--- config.mk ---
export PLATFORM = asap7
export DESIGN_NAME = scan_decoder_flat
export DESIGN_NICKNAME = d
export VERILOG_FILES = /design/src/rtl/scan_decoder_pkg.sv /design/src/rtl/scan_decoder_if.sv /design/src/rtl/scan_decoder_prescaler.sv /design/src/rtl/scan_decoder.sv /design/src/flat_wrapper.sv
export SDC_FILE = /design/constraint.sdc
export NUM_CORES = 1
export LEC_CHECK = 0
export ABC_CLOCK_PERIOD_IN_PS = 240
export BUFFER_PORTS_ARGS = -buffer_cell BUFx2_ASAP7_75t_R
export CORE_MARGIN = 2
export CORE_UTILIZATION = 43
export CORNER = BC
export CTS_CLUSTER_DIAMETER = 15
export DETAILED_ROUTE_END_ITERATION = 8
export GPL_TIMING_DRIVEN = 0
export PLACE_DENSITY = 0.76
export SLEW_MARGIN = 10
export SYNTH_ARGS = -nofsm -noshare
export SYNTH_HDL_FRONTEND = slang
export SYNTH_SLANG_ARGS = --single-unit
--- constraint.sdc ---
# times in ps, capacitances in fF
create_clock -name clk -period 240 [get_ports clk]
set_input_delay 36 -clock clk [delete_from_list [all_inputs] [get_ports clk]]
set_output_delay 36 -clock clk [all_outputs]
set_load 5 [all_outputs]
--- src/rtl/scan_decoder_pkg.sv ---
`default_nettype none
// ----------------------------------------------------------------------------
// scan_decoder_pkg : FSM state encoding and one-hot decode helper
// Rev 1.0
// ----------------------------------------------------------------------------
package scan_decoder_pkg;

  localparam logic [1:0] ST_IDLE   = 2'd0;
  localparam logic [1:0] ST_DIRECT = 2'd1;
  localparam logic [1:0] ST_SCAN   = 2'd2;

  // Widest select the decode helper supports; callers truncate to their width.
  localparam int MAX_SEL_W = 8;
  localparam int MAX_OUT   = 2 ** MAX_SEL_W;

  function automatic logic [MAX_OUT-1:0] onehot(input logic [MAX_SEL_W-1:0] sel,
                                                input int                   num_out);
    logic [MAX_OUT-1:0] r;
    r = '0;
    if (32'(sel) < num_out) r[sel] = 1'b1;
    return r;
  endfunction

endpackage
`default_nettype wire

--- src/rtl/scan_decoder_if.sv ---
`default_nettype none
// ----------------------------------------------------------------------------
// scan_decoder_if : control inputs and decoded outputs of scan_decoder
// Rev 1.0
// ----------------------------------------------------------------------------
interface scan_decoder_if #(
  parameter int SEL_W = 2
);
  logic               en;
  logic               mode;
  logic [SEL_W-1:0]   sel;
  logic               load;
  logic [2**SEL_W-1:0] dout;
  logic [SEL_W-1:0]   idx;
  logic               valid;
  logic               wrap;

  modport master (output en, mode, sel, load, input dout, idx, valid, wrap);
  modport slave  (input en, mode, sel, load, output dout, idx, valid, wrap);
endinterface
`default_nettype wire

--- src/rtl/scan_decoder_prescaler.sv ---
`default_nettype none
// ----------------------------------------------------------------------------
// scan_prescaler : divides clk by PRESCALE, tick on the last count
// Rev 1.0
// ----------------------------------------------------------------------------
module scan_prescaler #(
  parameter int PRESCALE = 4
) (
  input  logic clk,
  input  logic rst,
  input  logic clr,
  input  logic en,
  output logic tick
);

  localparam int              CNT_W  = (PRESCALE > 1) ? $clog2(PRESCALE) : 1;
  localparam logic [CNT_W-1:0] C_LAST = CNT_W'(PRESCALE - 1);

  logic [CNT_W-1:0] cnt_q, cnt_d;
  logic             w_last;

  assign w_last = (cnt_q == C_LAST);

  always_comb begin
    cnt_d = cnt_q;
    if (clr)     cnt_d = '0;
    else if (en) cnt_d = w_last ? '0 : cnt_q + 1'b1;
  end

  always_ff @(posedge clk) begin
    if (rst) cnt_q <= '0;
    else     cnt_q <= cnt_d;
  end

  // A clearing cycle never ticks, so load/entry always restart a full step.
  assign tick = en && !clr && w_last;

endmodule
`default_nettype wire

--- src/rtl/scan_decoder.sv ---
`default_nettype none
// ----------------------------------------------------------------------------
// scan_decoder : registered one-hot decoder with direct select and auto-scan
// Rev 1.0
// ----------------------------------------------------------------------------
module scan_decoder
  import scan_decoder_pkg::*;
#(
  parameter int SEL_W    = 2,
  parameter int NUM_OUT  = 2 ** SEL_W,
  parameter int PRESCALE = 4
) (
  input  logic           clk,
  input  logic           rst,
  scan_decoder_if.slave  bus
);

  localparam int NOUT_W = 2 ** SEL_W;

  logic [1:0]        state_q, state_d;
  logic [SEL_W-1:0]  idx_q, idx_d;
  logic [NOUT_W-1:0] dout_q, dout_d;
  logic              valid_q, valid_d;
  logic              wrap_q, wrap_d;

  logic w_scan_stay, w_load, w_pre_clr, w_tick;
  logic w_sel_ok, w_idx_ok, w_idx_last;

  always_comb begin
    state_d = ST_IDLE;
    if (bus.en) state_d = bus.mode ? ST_SCAN : ST_DIRECT;
  end

  assign w_scan_stay = (state_d == ST_SCAN) && (state_q == ST_SCAN);
  assign w_load      = (state_d == ST_SCAN) && bus.load;
  assign w_pre_clr   = !w_scan_stay || w_load;
  assign w_sel_ok    = 32'(bus.sel) < NUM_OUT;
  assign w_idx_ok    = 32'(idx_q) < NUM_OUT;
  assign w_idx_last  = 32'(idx_q) == NUM_OUT - 1;

  scan_prescaler #(
    .PRESCALE (PRESCALE)
  ) u_prescaler (
    .clk  (clk),
    .rst  (rst),
    .clr  (w_pre_clr),
    .en   (w_scan_stay),
    .tick (w_tick)
  );

  // Outputs are decoded from the next index so dout and idx change together.
  always_comb begin
    idx_d   = idx_q;
    wrap_d  = 1'b0;
    dout_d  = '0;
    case (state_d)
      ST_DIRECT: begin
        idx_d  = bus.sel;
        dout_d = NOUT_W'(onehot(MAX_SEL_W'(idx_d), NUM_OUT));
      end
      ST_SCAN: begin
        if (w_load) begin
          idx_d = w_sel_ok ? bus.sel : '0;
        end else if (state_q != ST_SCAN) begin
          idx_d = w_idx_ok ? idx_q : '0;
        end else if (w_tick) begin
          if (w_idx_last) begin
            idx_d  = '0;
            wrap_d = 1'b1;
          end else begin
            idx_d = idx_q + 1'b1;
          end
        end
        dout_d = NOUT_W'(onehot(MAX_SEL_W'(idx_d), NUM_OUT));
      end
      default: ;
    endcase
    valid_d = |dout_d;
  end

  always_ff @(posedge clk) begin
    if (rst) begin
      state_q <= ST_IDLE;
      idx_q   <= '0;
      dout_q  <= '0;
      valid_q <= 1'b0;
      wrap_q  <= 1'b0;
    end else begin
      state_q <= state_d;
      idx_q   <= idx_d;
      dout_q  <= dout_d;
      valid_q <= valid_d;
      wrap_q  <= wrap_d;
    end
  end

  assign bus.dout  = dout_q;
  assign bus.idx   = idx_q;
  assign bus.valid = valid_q;
  assign bus.wrap  = wrap_q;

endmodule
`default_nettype wire

--- src/flat_wrapper.sv ---
// flat-port wrapper written by rule: the top's interface ports become plain ports
module scan_decoder_flat import scan_decoder_pkg::*;
#(
  parameter int SEL_W    = 2,
  parameter int NUM_OUT  = 2 ** SEL_W,
  parameter int PRESCALE = 4
)
  (clk, rst, bus_en, bus_mode, bus_sel, bus_load, bus_dout, bus_idx, bus_valid, bus_wrap);
  scan_decoder_if #(.SEL_W(SEL_W)) bus_i ();
  input  logic clk;
  input  logic rst;
  input wire logic [$bits(bus_i.en)-1:0] bus_en;
  input wire logic [$bits(bus_i.mode)-1:0] bus_mode;
  input wire logic [$bits(bus_i.sel)-1:0] bus_sel;
  input wire logic [$bits(bus_i.load)-1:0] bus_load;
  output wire logic [$bits(bus_i.dout)-1:0] bus_dout;
  output wire logic [$bits(bus_i.idx)-1:0] bus_idx;
  output wire logic [$bits(bus_i.valid)-1:0] bus_valid;
  output wire logic [$bits(bus_i.wrap)-1:0] bus_wrap;
  assign bus_i.en = bus_en;
  assign bus_i.mode = bus_mode;
  assign bus_i.sel = bus_sel;
  assign bus_i.load = bus_load;
  assign bus_dout = bus_i.dout;
  assign bus_idx = bus_i.idx;
  assign bus_valid = bus_i.valid;
  assign bus_wrap = bus_i.wrap;
  scan_decoder #(.SEL_W(SEL_W), .NUM_OUT(NUM_OUT), .PRESCALE(PRESCALE)) u_core (.clk(clk), .rst(rst), .bus(bus_i));
endmodule
-- Yosys cells after proc, flatten, opt, wreduce, memory -nomap -nowiden
Index checks and enable logic that the tools add are counted.
- logic and storage cells: 48
- flip-flop bits (word level): 12
- input bits: 7
- add/subtract/negate cells: 2
- reductions and logical operators: 13
- magnitude comparators: 4
- multiplexer cells: 15
- bitwise gates (word level): 2
- equal/unequal tests: 6
- operator list (cell ; number):
    $lt 2x9->1 const B ; 2
    $mux 2 ; 8
    $eq 2x2->1 const B ; 4
    $pmux 4 s2 ; 1
    $logic_and 1x1->1 ; 6
    $reduce_or 5->1 ; 1
    $add 2x1->2 const B ; 2
    $demux 1 s2 ; 2
    $ge 2x1->1 const B ; 2
    $pmux 2 s2 ; 1
    $reduce_or 4->1 ; 1
    $mux 1 ; 3
    $eq 2x1->1 const B ; 1
    $logic_not 1->1 ; 2
    $ne 2x2->1 const B ; 1
    $not 1->1 ; 2
    $reduce_bool 2->1 ; 1
    $reduce_or 2->1 ; 1
    $logic_or 1x1->1 ; 1

-- Logic depth before layout (Yosys ltp)
Gate-level depths: netlist of run 1.
- depth in word-level cells: 19
- mapped depth: 6

-- Modules after synthesis
A second synthesis of run 1 with hierarchy kept.
- cells, all modules: 71
- area total of the unflattened synthesis: 8.952 µm²
- by module, submodules not included (module ; seq. area each (µm²) ; area an instance (µm²) ; cells each ; instances):
    scan_decoder ; 2.916 ; 7.436 ; 59 ; 1
    scan_prescaler ; 0.583 ; 1.516 ; 12 ; 1

-- Worst setup path after synthesis of run 1
Ideal clock, no wire load.
- path kind: flip-flop to flip-flop
- from: reg u_core.u_prescaler.cnt_q[0]
- to: reg u_core.dout_q[1], in the netlist u_core.bus.dout[1]
- path buffers: 0
- period minus slack after synthesis: 162.4 ps
- path slack: 77.6 ps
- data arrival time: 153.2 ps
- stages on the path, launching flop included: 6
- cells stage by stage: DFFHQNx1 -> OR2x2 -> OR3x1 -> OA211x2 -> AO221x1 -> AO32x1
- cells in the longest elaborated chain, start to end: 11
- elaborated cells on any way between the ends: 12
- classes of those cells: 2 x order compare; 1 x eq/ne; 7 x mux; 2 x reduce/logical
- RTL lines (element ; line ; source):
    start, declared ; scan_decoder_prescaler.sv:19 ; logic [CNT_W-1:0] cnt_q, cnt_d;
    start signal, assigned ; scan_decoder_prescaler.sv:32 ; else cnt_q <= cnt_d;
    $eq 2x2->1 (*) ; scan_decoder_prescaler.sv:22 ; assign w_last = (cnt_q == C_LAST);
    $logic_and 1x1->1 (*) ; scan_decoder_prescaler.sv:36 ; assign tick = en && !clr && w_last;
    $mux 2 (*) ; scan_decoder.sv:66 ; end else if (w_tick) begin
    $mux 2 (*) ; scan_decoder.sv:64 ; end else if (state_q != ST_SCAN) begin
    $mux 2 (*) ; scan_decoder.sv:62 ; if (w_load) begin
    $mux 2 (*) ; scan_decoder.sv:56 ; case (state_d)
    $lt 2x9->1 (not written as such) / $ge 2x1->1 (equally long branches) ; scan_decoder_pkg.sv:20 ; if (32'(sel) < num_out) r[sel] = 1'b1;
    $logic_and 1x1->1 (not written as such) ; scan_decoder_pkg.sv:20 ;
    $mux 1 (not written as such) ; scan_decoder_pkg.sv:20 ;
    $demux 1 s2 (*) ; scan_decoder_pkg.sv:20 ;
    $pmux 4 s2 (*) ; scan_decoder.sv:56 ;
    end signal, assigned ; scan_decoder.sv:91 ; dout_q <= dout_d;
    end, declared ; scan_decoder.sv:22 ; logic [NOUT_W-1:0] dout_q, dout_d;
Every way passes the cells marked *; elsewhere a longest branch is shown, timed or not. The select of a mux whose other input is x is not followed.
A chain may end at the register's enable or synchronous reset.

-- Worst setup path in the final report of run 1
- from: reg u_core.u_prescaler.cnt_q[0]
- to: reg u_core.dout_q[0], in the netlist u_core.bus.dout[0]
Same word-level chain as after synthesis.

==> impl_results.md, run 1 <==
* Outcome: finished, final reports clean
* R2r endpoint: u_core.bus.dout[0]
* Vias in the first global route at 588
* Clk slew on worst S/H paths at 14 ps
* Post-synth top area cell: DFFHQNx1
* #FFs+latches synth at 12
* Worst setup EP type: flip-flop
* GRT Total Usage at approximately 2.7%
* FP Rows at 16
* Post-synthesis net count at 80
* Post-synthesis compound-gate area fraction at around a fifth
* Later-pin clock latency in the skew report at 29 ps
* DP HPWL at about 140 um
* Synthesized area at between 8 and 9 um^2
* Largest net degree at the start of global routing at 10
* Drt first pass iters at 2
* Dominant cells by area after synthesis: DFFHQNx1 39%, INVx1 8.8%, AO32x1 6.5%
* Worst Clk Skew at 1.07 ps
* DRT antenna net count at 0
* Pins over their slew limit at 0
* Simple-gate share of the synthesized area at about 30%
* Synth unique cells at 24
* Setup crit end: u_core.bus.dout[0]
* Worst setup path start: u_core.u_prescaler.cnt_q[0]
* WP data arrival at ~190 ps
* Die height at between 8 and 9 um
* Leakage Power at roughly 6.3 nW
* Crit path launch type: flip-flop
* Core Area at 19.4 um^2
* FF-to-FF setup slack at 74 ps
* Share of layout cells above drive strength 1 at 34.8%
* Post-Syn Area per Cell at between 0.1 and 0.15 um^2
* Layout area overhead at 23.4%
* Final core utilization at a little under three fifths
* Die Area at between 70 and 80 um^2
* Initial Util at between 40% and 50%
* # DRC at 0
* Unrepaired setup endpoints after global routing: false
* Req. time, crit path at between 200 and 300 ps
* Clock buffer depth at 2
* Worst Reg-to-Reg Cells at 5
* Power per cell area at approximately 13000 nW/um^2
* Warnings from Yosys at 1
* I/O Pins at 15
* Critical R2R Launch: u_core.u_prescaler.cnt_q[0]
* Final setup violation count at 0
* Total gr overflow at 0
* Worst setup path class: flip-flop to flip-flop
* Hold_buf cts at 0
* Setup bufs post-CTS at 0
* Crit share post-route at 69.1%
* VDD IR-drop max at around 3300 uV
* Xor/xnor cell area share of the yosys netlist at 1.79%
* CTS H-tree depth at 1
* Ant diodes at 0
* Die X at between 8 and 9 um
* Final hold violations at 0
* Iteration-0 DRC Markers at 16
* Max Cap Violations at 0
* # resized after CTS at 0
* Largest family of logic cells by synthesized area: simple AND/OR/NAND/NOR gates
* Port buffer count at 13
* Worst-path fanout max at 3
* Type of the worst min-delay path: primary input to flip-flop
* DR vias/cell at between 5 and 6
* Total number of vias at 678
* Post-Syn Instances at 73
* Setup TNS at 0 ps
* Worst rel slew slack at 87.5%
* Worst-margin pin slew at 40.0 ps
* WL final at about 160 um
* Top cell type's share of synthesized area at between 30% and 40%
* Avg WL per Cell at 1.32 um
* Clk sinks at 12
* CTS tree: done
* First-pass GRT wire length at 266 um
* Adder-cell area share of the yosys netlist at 0%
* CTS Root Cell: BUFx2
* RD Place Congestion at a little under 0.5
* FMAX at approximately 6000 MHz
* Nets at roughly 100
* Filler cell count in the final layout at around 110
* Total CTS buffers at 3
* Sequential share of the synthesized area at between 30% and 40%
* Fin crit period at 166 ps
[routing by layer]
layer	track usage, %	part of all wire [%]	up-vias	wire length, um
M7	0	0	-	0
M6	0	0	0	0
M5	0.656	1.3	0	2
M4	2.22	15	6	24
M3	4.55	42	40	67
M2	6.11	41	352	66
M1	-	-	280	-
[area by class of cell]
cell class / count / area, um^2 / share of cell area (%)
Tap cell: 32 / 0.933 / 8.42
Buffer: 1 / 0.146 / 1.32
Multi-Input combinational cell: 42 / 4.55 / 41.1
Clock buffer: 3 / 0.219 / 1.97
Sequential cell: 12 / 3.50 / 31.6
Inverter: 18 / 0.787 / 7.11
Timing Repair Buffer: 13 / 0.948 / 8.55
[through the flow]
step | hold slack (ps) | instances | cell area [um^2] | power [W] | setup WS (ps)
floorplan | 30.7 | 73 | 8.98 | 0.000104 | 77.6
global placement | 41.3 | 118 | 10.9 | 0.000111 | 70.5
detailed placement | 41.1 | 118 | 10.9 | 0.000111 | 71.0
CTS | 15.4 | 121 | 11.1 | 0.000149 | 75.3
global route | 14.9 | 121 | 11.1 | 0.000153 | 70.2
finish | 16.1 | 121 | 11.1 | 0.000148 | 74.2
[flip-flops by register name, summed over array words and instances, names as in the netlist]
signal and cells:
u_core.bus.wrap 1, u_core.u_prescaler.cnt_q 2, u_core.bus.valid 1, u_core.bus.dout 4, u_core.state_q 2, u_core.bus.idx 2
[how the worst min path moves through the flow]
stage | endpoint | cells after the start | slack (ps) | from
2_1_floorplan | u_core.bus.idx[0] | 1 | 31 | rst
3_3_place_gp | u_core.u_prescaler.cnt_q[0] | 1 | 41 | u_core.u_prescaler.cnt_q[0]
3_5_place_dp | u_core.u_prescaler.cnt_q[0] | 1 | 41 | u_core.u_prescaler.cnt_q[0]
4_1_cts | u_core.bus.idx[0] | 2 | 15 | rst
5_1_grt | u_core.bus.idx[0] | 2 | 15 | rst
6_report | u_core.bus.idx[0] | 2 | 16 | rst
[worst max-delay path, cell delays in order (launching register included)]
cell      delay (ps)
DFFHQNx1          43
OR2x2             22
OR3x1             27
OA211x2           27
AO221x1           24
AO32x1            22
[Yosys cell counts (all sizes together)]
cell / instances
INV: 18
DFFHQN: 12
AND2: 6
AND3: 6
AO32: 5
OR3: 4
NAND2: 3
NOR2: 3
OA211: 2
OR2: 2
OR4: 2
AND4: 1
AO221: 1
AO22: 1
AOI211: 1
AOI21: 1
AOI221: 1
BUF: 1
NOR3: 1
OA21: 1
XOR2: 1
[power by group]
part / total (W) / internal (W) / leakage [nW] / switching (W)
combinational: 0.0000289 / 0.0000126 / 4.21 / 0.0000162
clock: 0.0000396 / 0.0000169 / 0.130 / 0.0000227
sequential: 0.0000797 / 0.0000782 / 1.96 / 0.00000151
[kinds of logic (layout without fill, tap and decap cells)]
logic type | after synthesis | count (layout)
AND/OR/NAND/NOR | 28 | 28
buffers and inverters | 19 | 35
AO/OA/AOI/OAI | 13 | 13
flip-flops | 12 | 12
XOR/XNOR | 1 | 1
[layout by cell type (no fill, tap or decap), types with 2 or more instances in the layout]
master    synthesis  routed
AND2x2            5       5
AND3x1            6       6
AO32x1            5       5
BUFx2             0      16
DFFHQNx1         12      12
INVx1            18      18
NAND2x1           2       2
NOR2x1            3       3
OA211x2           2       2
OR2x2             2       2
OR3x1             3       3
OR4x1             2       2
No activity file was read; power rests on OpenSTA's default activity.
==> run 2, diff against run 1 <==
--- a/config.mk
+++ b/config.mk
@@ -5,7 +5,7 @@
 export SDC_FILE = /design/constraint.sdc
 export NUM_CORES = 1
 export LEC_CHECK = 0
-export ABC_CLOCK_PERIOD_IN_PS = 240
+export ABC_CLOCK_PERIOD_IN_PS = 140
 export BUFFER_PORTS_ARGS = -buffer_cell BUFx2_ASAP7_75t_R
 export CORE_MARGIN = 2
 export CORE_UTILIZATION = 43
@@ -13,7 +13,7 @@
 export CTS_CLUSTER_DIAMETER = 15
 export DETAILED_ROUTE_END_ITERATION = 8
 export GPL_TIMING_DRIVEN = 0
-export PLACE_DENSITY = 0.76
+export PLACE_DENSITY = 0.78
 export SLEW_MARGIN = 10
 export SYNTH_ARGS = -nofsm -noshare
 export SYNTH_HDL_FRONTEND = slang
==> constraint.sdc (replaced) <==
# times in ps, capacitances in fF
create_clock -name clk -period 140 [get_ports clk]
set_input_delay 21 -clock clk [delete_from_list [all_inputs] [get_ports clk]]
set_output_delay 21 -clock clk [all_outputs]
set_load 5 [all_outputs]
==> run 2 against run 1 <==
Compared with the run above: the flow now finishes with violations (setup timing); worst setup slack got worse by 96 ps; via count decreased by 2.1%; clock power grew 72%; register-to-register slack worse by 96 ps; combinational power up 79%; count of clock-buffer cells in the layout unchanged; global-route usage grew 0.34 points.
==> impl_results.md, run 2 (synthesized netlist as in run 1, its figures left out) <==
* Outcome: finished, violations left
* Failing checks: setup timing
* Vias in the first global route at roughly 640
* Die Area at around 73 um^2
* RD Place Congestion at between 0.5 and 0.6
* Ant diodes at 0
* Pins over their slew limit at 0
* Worst Reg-to-Reg Cells at 5
* Port buffer count at 13
* Worst rel slew slack at 91.7%
* Core Area at between 15 and 20 um^2
* M2 WL at a little over 70 um
* Unrepaired setup endpoints after global routing: true
* Worst-margin pin slew at ~27 ps
* FMAX at 6180 MHz
* Clock buffer depth at 2
* Clk pwr share at 26.6%
* WL final at ~180 um
* Die height at 8.57 um
* Final hold violations at 0
* CP delay by family, top: compound AO/OA/AOI/OAI gates
* Initial Util at a little under half
* Endpoint, Worst Hold: u_core.state_q[0]
* Final worst slack at -21.9 ps
* CTS tree: done
* Setup TNS at -81.1 ps
* Critical path's slowest cell: DFFHQNx1
* Routed wl M3 at roughly 74 um
* Worst setup EP type: flip-flop
* Reg power frac at 53.2%
* Worst setup path class: flip-flop to flip-flop
* Switch Pwr at between 0.00007 and 0.00008 W
* Total CTS buffers at 3
* Largest net degree at the start of global routing at 10
* Type of the worst min-delay path: primary input to flip-flop
* Critical R2R Launch: u_core.u_prescaler.cnt_q[1]
* Crit share post-route at 116%
* Drt first pass iters at 3
* I/O Pins at 15
* Combinational power share at between 20% and 30%
* Leakage Power at roughly 7 nW
* Hold path depth at 2
* Hold slack at about 3.3 ps
* CP peak stage delay at 39 ps
* Nets at between 100 and 150
* Int Power at around 0.00019 W
* Crit path launch type: flip-flop
* Most frequent cells in the layout: 18 x INVx1, 17 x BUFx2, 12 x DFFHQNx1, 6 x AND3x1
* WP data arrival at ~190 ps
* DP Area at about 11 um^2
* Worst-path fanout max at 3
* FF-to-FF setup slack at -22 ps
* Clk slew on worst S/H paths at 15 ps
* Max reg flops at 4
* # DRC at 0
* Req. time, crit path at 168 ps
* CTS Root Cell: BUFx2
* Avg WL per Cell at 1.39 um
* Total gr overflow at 0
* CTS H-tree depth at 1
* Iteration-0 DRC Markers at 11
* Total number of vias at 664
* Commonest non-fill, non-tap cell in the layout: INVx1
* Final Cell Area at approximately 12 um^2
* VDD IR-drop max at a little under 7000 uV
* Power per cell area at around 22000 nW/um^2
* DR vias/cell at ~5.3
* Clk sinks at 12
* DRT antenna net count at 0
* Final setup violation count at 6
* Layout area overhead at 28.9%
* R2r endpoint: u_core.bus.dout[0]
* Max Cap Violations at 0
* Later-pin clock latency in the skew report at slightly below 30 ps
* Routed M4 length at 22 um
* GRT Total Usage at under 10%
* Hold Crit Start: bus_en
* Worst Clk Skew at approximately 1.2 ps
* Fin crit period at 162 ps
* FP Rows at 16
* DP HPWL at around 140 um
* CP cell instances: OR2x2, OR3x2, OA211x2, AO221x1, AO32x1
* Sw Ratio at between 20% and 30%
* CP bufs+invs at 0
* Die X at roughly 8.6 um
* Top layer in use: M5
* First-pass GRT wire length at a little under 300 um
* Share of layout cells above drive strength 1 at between 40% and 50%
run 2: cell count changes in the layout (fill, tap and decap cells not counted), sizes merged:
cell / before / now
BUF: 17 / 22
run 2: worst reg2reg max path: cells and delay by family, from the launching register on:
kind               cells  stage delay [ps]
DFF                    1               39
AOI/OAI and AO/OA      3               72
and+or+nand+nor        2               50
run 2: worst max-delay path by stage:
stage                                      startpoint  slack, ps  depth (start not counted)                 end
after global placement    u_core.u_prescaler.cnt_q[0]        -26                          5  u_core.bus.dout[0]
after floorplan           u_core.u_prescaler.cnt_q[0]        -20                          5  u_core.bus.dout[1]
final                     u_core.u_prescaler.cnt_q[1]        -22                          5  u_core.bus.dout[0]
after global routing      u_core.u_prescaler.cnt_q[1]        -25                          5  u_core.bus.dout[0]
after CTS                 u_core.u_prescaler.cnt_q[1]        -21                          5  u_core.bus.dout[0]
after detailed placement  u_core.u_prescaler.cnt_q[0]        -27                          5  u_core.bus.dout[0]
run 2: metrics by stage:
| step | power [W] | setup slack [ps] | utilization, % | cells |
|---|---|---|---|---|
| detailed placement | 0.000191 | -27.4 | 56.1 | 118 |
| floorplan | 0.000178 | -20.1 | - | 73 |
| global route | 0.000265 | -24.6 | 59.8 | 126 |
| CTS | 0.000257 | -21.2 | 59.4 | 125 |
| finish | 0.000256 | -21.9 | 59.8 | 126 |
| global placement | 0.000190 | -26.5 | 56.1 | 118 |
run 2: layer usage:
metal  track usage [%]  vias up
M1                   -      290
M2                7.10      331
M3                4.96       36
M4                1.84        7
M5                1.37        0
M6                   0        0
M7                   0        -
run 2: cell type report:
class	instances	area [um^2]
fillers	111	7.79
multi-input cells	42	4.62
flip-flops and latches	12	3.50
repair buffers	18	1.37
well taps	32	0.933
inverters	18	0.787
clock buffers	3	0.219
plain buffers	1	0.146
run 2: power groups by stage:
stage                      Clock, W  Combinational [W]  Sequential, W
after floorplan                   0          0.0000372       0.000141
after global placement            0          0.0000492       0.000141
after detailed placement          0          0.0000497       0.000141
after CTS                 0.0000694          0.0000512       0.000136
after global routing      0.0000749          0.0000539       0.000136
final                     0.0000683          0.0000517       0.000136
run 2: timing repair:
| item | CTS | global route |
|---|---|---|
| endpoints found under the setup margin | 7 | 8 |
| resized for setup | 2 | 0 |
| endpoints found under the hold margin | 0 | 1 |
| setup buffers | 4 | 0 |
| hold buffers | 0 | 1 |
| pin swaps | 6 | 2 |
==> run 3, diff against run 2 <==
--- a/config.mk
+++ b/config.mk
@@ -5,7 +5,7 @@
 export SDC_FILE = /design/constraint.sdc
 export NUM_CORES = 1
 export LEC_CHECK = 0
-export ABC_CLOCK_PERIOD_IN_PS = 140
+export ABC_CLOCK_PERIOD_IN_PS = 176
 export BUFFER_PORTS_ARGS = -buffer_cell BUFx2_ASAP7_75t_R
 export CORE_MARGIN = 2
 export CORE_UTILIZATION = 43
@@ -13,8 +13,7 @@
 export CTS_CLUSTER_DIAMETER = 15
 export DETAILED_ROUTE_END_ITERATION = 8
 export GPL_TIMING_DRIVEN = 0
-export PLACE_DENSITY = 0.78
-export SLEW_MARGIN = 10
+export PLACE_DENSITY_LB_ADDON = 0.2
 export SYNTH_ARGS = -nofsm -noshare
 export SYNTH_HDL_FRONTEND = slang
 export SYNTH_SLANG_ARGS = --single-unit
==> constraint.sdc (replaced) <==
# times in ps, capacitances in fF
create_clock -name clk -period 176 [get_ports clk]
set_input_delay 26.4 -clock clk [delete_from_list [all_inputs] [get_ports clk]]
set_output_delay 26.4 -clock clk [all_outputs]
set_load 5 [all_outputs]
==> run 3 against run 2 <==
Compared with the run above: the run now ends clean; sequential cell count is the same; hold slack gained 2.6 ps; via count grew 0.90%; critical path type unchanged.
==> impl_results.md, run 3 (synthesized netlist as in run 1, its figures left out) <==
* Hold_buf cts at 0
* Core Area at ~19 um^2
* FP Rows at 16
* Max Cap Violations at 0
* Largest net degree at the start of global routing at 10
* Worst Clk Skew at roughly 1.8 ps
* Worst Reg-to-Reg Cells at 5
* Sw Ratio at 27.6%
* Filler cell count in the final layout at 100
* Drt first pass iters at 2
* Final worst slack at approximately 11 ps
* Total gr overflow at 0
* Port buffer count at 13
* Register area at 3.50 um^2
* Clock buffer depth at 2
* Later-pin clock latency in the skew report at a little under 30 ps
* Overall power at around 0.00020 W
* Reg power frac at 53.6%
* Hold slack at between 5 and 6 ps
* Setup TNS at 0 ps
* Initial Util at a little under half
* Unrepaired setup endpoints after global routing: false
* Crit share post-route at a little over nine tenths
* I/O Pins at 15
* Iteration-0 DRC Markers at 12
* CTS Root Cell: BUFx2
* VDD IR-drop max at around 6700 uV
* DR vias/cell at 5.54
* R2r endpoint: u_core.bus.dout[0]
* Crit path launch type: flip-flop
* Worst setup path class: flip-flop to flip-flop
* CP cell instances: OR2x2, OR3x1, OA211x2, AO221x1, AO32x1
* Endpoint, Worst Hold: u_core.bus.idx[0]
* Final hold violations at 0
* Most frequent cells in the layout: 18 x INVx1, 16 x BUFx2, 12 x DFFHQNx1, 6 x AND3x1
* Worst setup EP type: flip-flop
* Worst-path fanout max at 3
* WL final at ~160 um
* Leakage Power at 6.30 nW
* Die Area at approximately 73 um^2
* CTS tree: done
* Pre-CTS setup slack at approximately 8.2 ps
* CP peak stage delay at between 40 and 50 ps
* CTS H-tree depth at 1
* FF-to-FF setup slack at between 10 and 15 ps
* FMAX at a little over 6000 MHz
* WP data arrival at slightly below 200 ps
* # resized after CTS at 0
* DRT antenna net count at 0
* Clk pwr share at 27.0%
* Combinational power share at between 10% and 20%
* RD Place Congestion at ~0.47
* Pins over their slew limit at 0
* Req. time, crit path at a little over 200 ps
* Total number of vias at between 600 and 700
* GRT Total Usage at under 10%
* Commonest non-fill, non-tap cell in the layout: INVx1
* Total CTS buffers at 3
* Setup bufs post-CTS at 0
* Switch Pwr at between 0.00005 and 0.00006 W
* Critical R2R Launch: u_core.u_prescaler.cnt_q[0]
* Worst-margin pin slew at 39.4 ps
* Share of layout cells above drive strength 1 at roughly a third
* # DRC at 0
* Die X at 8.57 um
* Clk sinks at 12
* Worst rel slew slack at roughly 88%
* Final setup violation count at 0
* First-pass GRT wire length at 272 um
* Type of the worst min-delay path: primary input to flip-flop
* Ant diodes at 0
* Vias in the first global route at between 600 and 700
* Clk slew on worst S/H paths at between 15 and 20 ps
* Nets at 98
* Avg WL per Cell at 1.34 um
* Hold Crit Start: rst
* CP bufs+invs at 0
* Outcome: finished, final reports clean
* Layout area overhead at 23.4%
* Int Power at roughly 0.00015 W
* DP HPWL at approximately 140 um
* Power per cell area at around 18000 nW/um^2
* Critical path's slowest cell: DFFHQNx1
* Max reg flops at 4
* Fin crit period at about 160 ps
* CP delay by family, top: compound AO/OA/AOI/OAI gates
* Die height at about 8.6 um
* Hold path depth at 2
* Area of the multi-input gates at between 4 and 5 um^2
[run 3: cell type report]
| type | count | share of cell area [%] |
|---|---|---|
| plain buffers | 1 | 1.32 |
| well taps | 32 | 8.42 |
| clock buffers | 3 | 1.97 |
| repair buffers | 13 | 8.55 |
| inverters | 18 | 7.11 |
| flip-flops and latches | 12 | 31.6 |
| multi-input cells | 42 | 41.1 |
[run 3: worst max-delay path by stage]
stage	from	endpoint	slack (ps)	depth (start not counted)
floorplan	u_core.u_prescaler.cnt_q[0]	u_core.bus.dout[1]	14	5
global placement	u_core.u_prescaler.cnt_q[0]	u_core.bus.dout[1]	8	5
detailed placement	u_core.u_prescaler.cnt_q[0]	u_core.bus.dout[1]	8	5
CTS	u_core.u_prescaler.cnt_q[0]	u_core.bus.dout[1]	12	5
global route	u_core.u_prescaler.cnt_q[0]	u_core.bus.dout[1]	6	5
finish	u_core.u_prescaler.cnt_q[0]	u_core.bus.dout[0]	11	5
[run 3: worst register-to-register path: stages, from the launching register on]
cell      delay, ps
DFFHQNx1         44
OR2x2            22
OR3x1            26
OA211x2          27
AO221x1          24
AO32x1           22
[run 3: layer usage]
layer / GRT usage, % / wire, um
M5: 0.930 / 4
M4: 1.62 / 22
M3: 5.33 / 74
M6: 0 / 0
M2: 5.82 / 61
M7: 0 / 0
[run 3: stage by stage]
| step | cell area, um^2 | utilization, % | cells |
|---|---|---|---|
| 5_1_grt | 11.1 | 57.2 | 121 |
| 4_1_cts | 11.1 | 57.2 | 121 |
| 2_1_floorplan | 8.98 | - | 73 |
| 3_5_place_dp | 10.9 | 56.1 | 118 |
| 6_report | 11.1 | 57.2 | 121 |
| 3_3_place_gp | 10.9 | 56.1 | 118 |
[run 3: power groups by stage]
stage               sequential, W  clock [W]  combinational (W)
floorplan                0.000112          0          0.0000296
global placement         0.000112          0          0.0000394
detailed placement       0.000112          0          0.0000395
CTS                      0.000109  0.0000550          0.0000396
global route             0.000109  0.0000583          0.0000413
finish                   0.000109  0.0000547          0.0000394
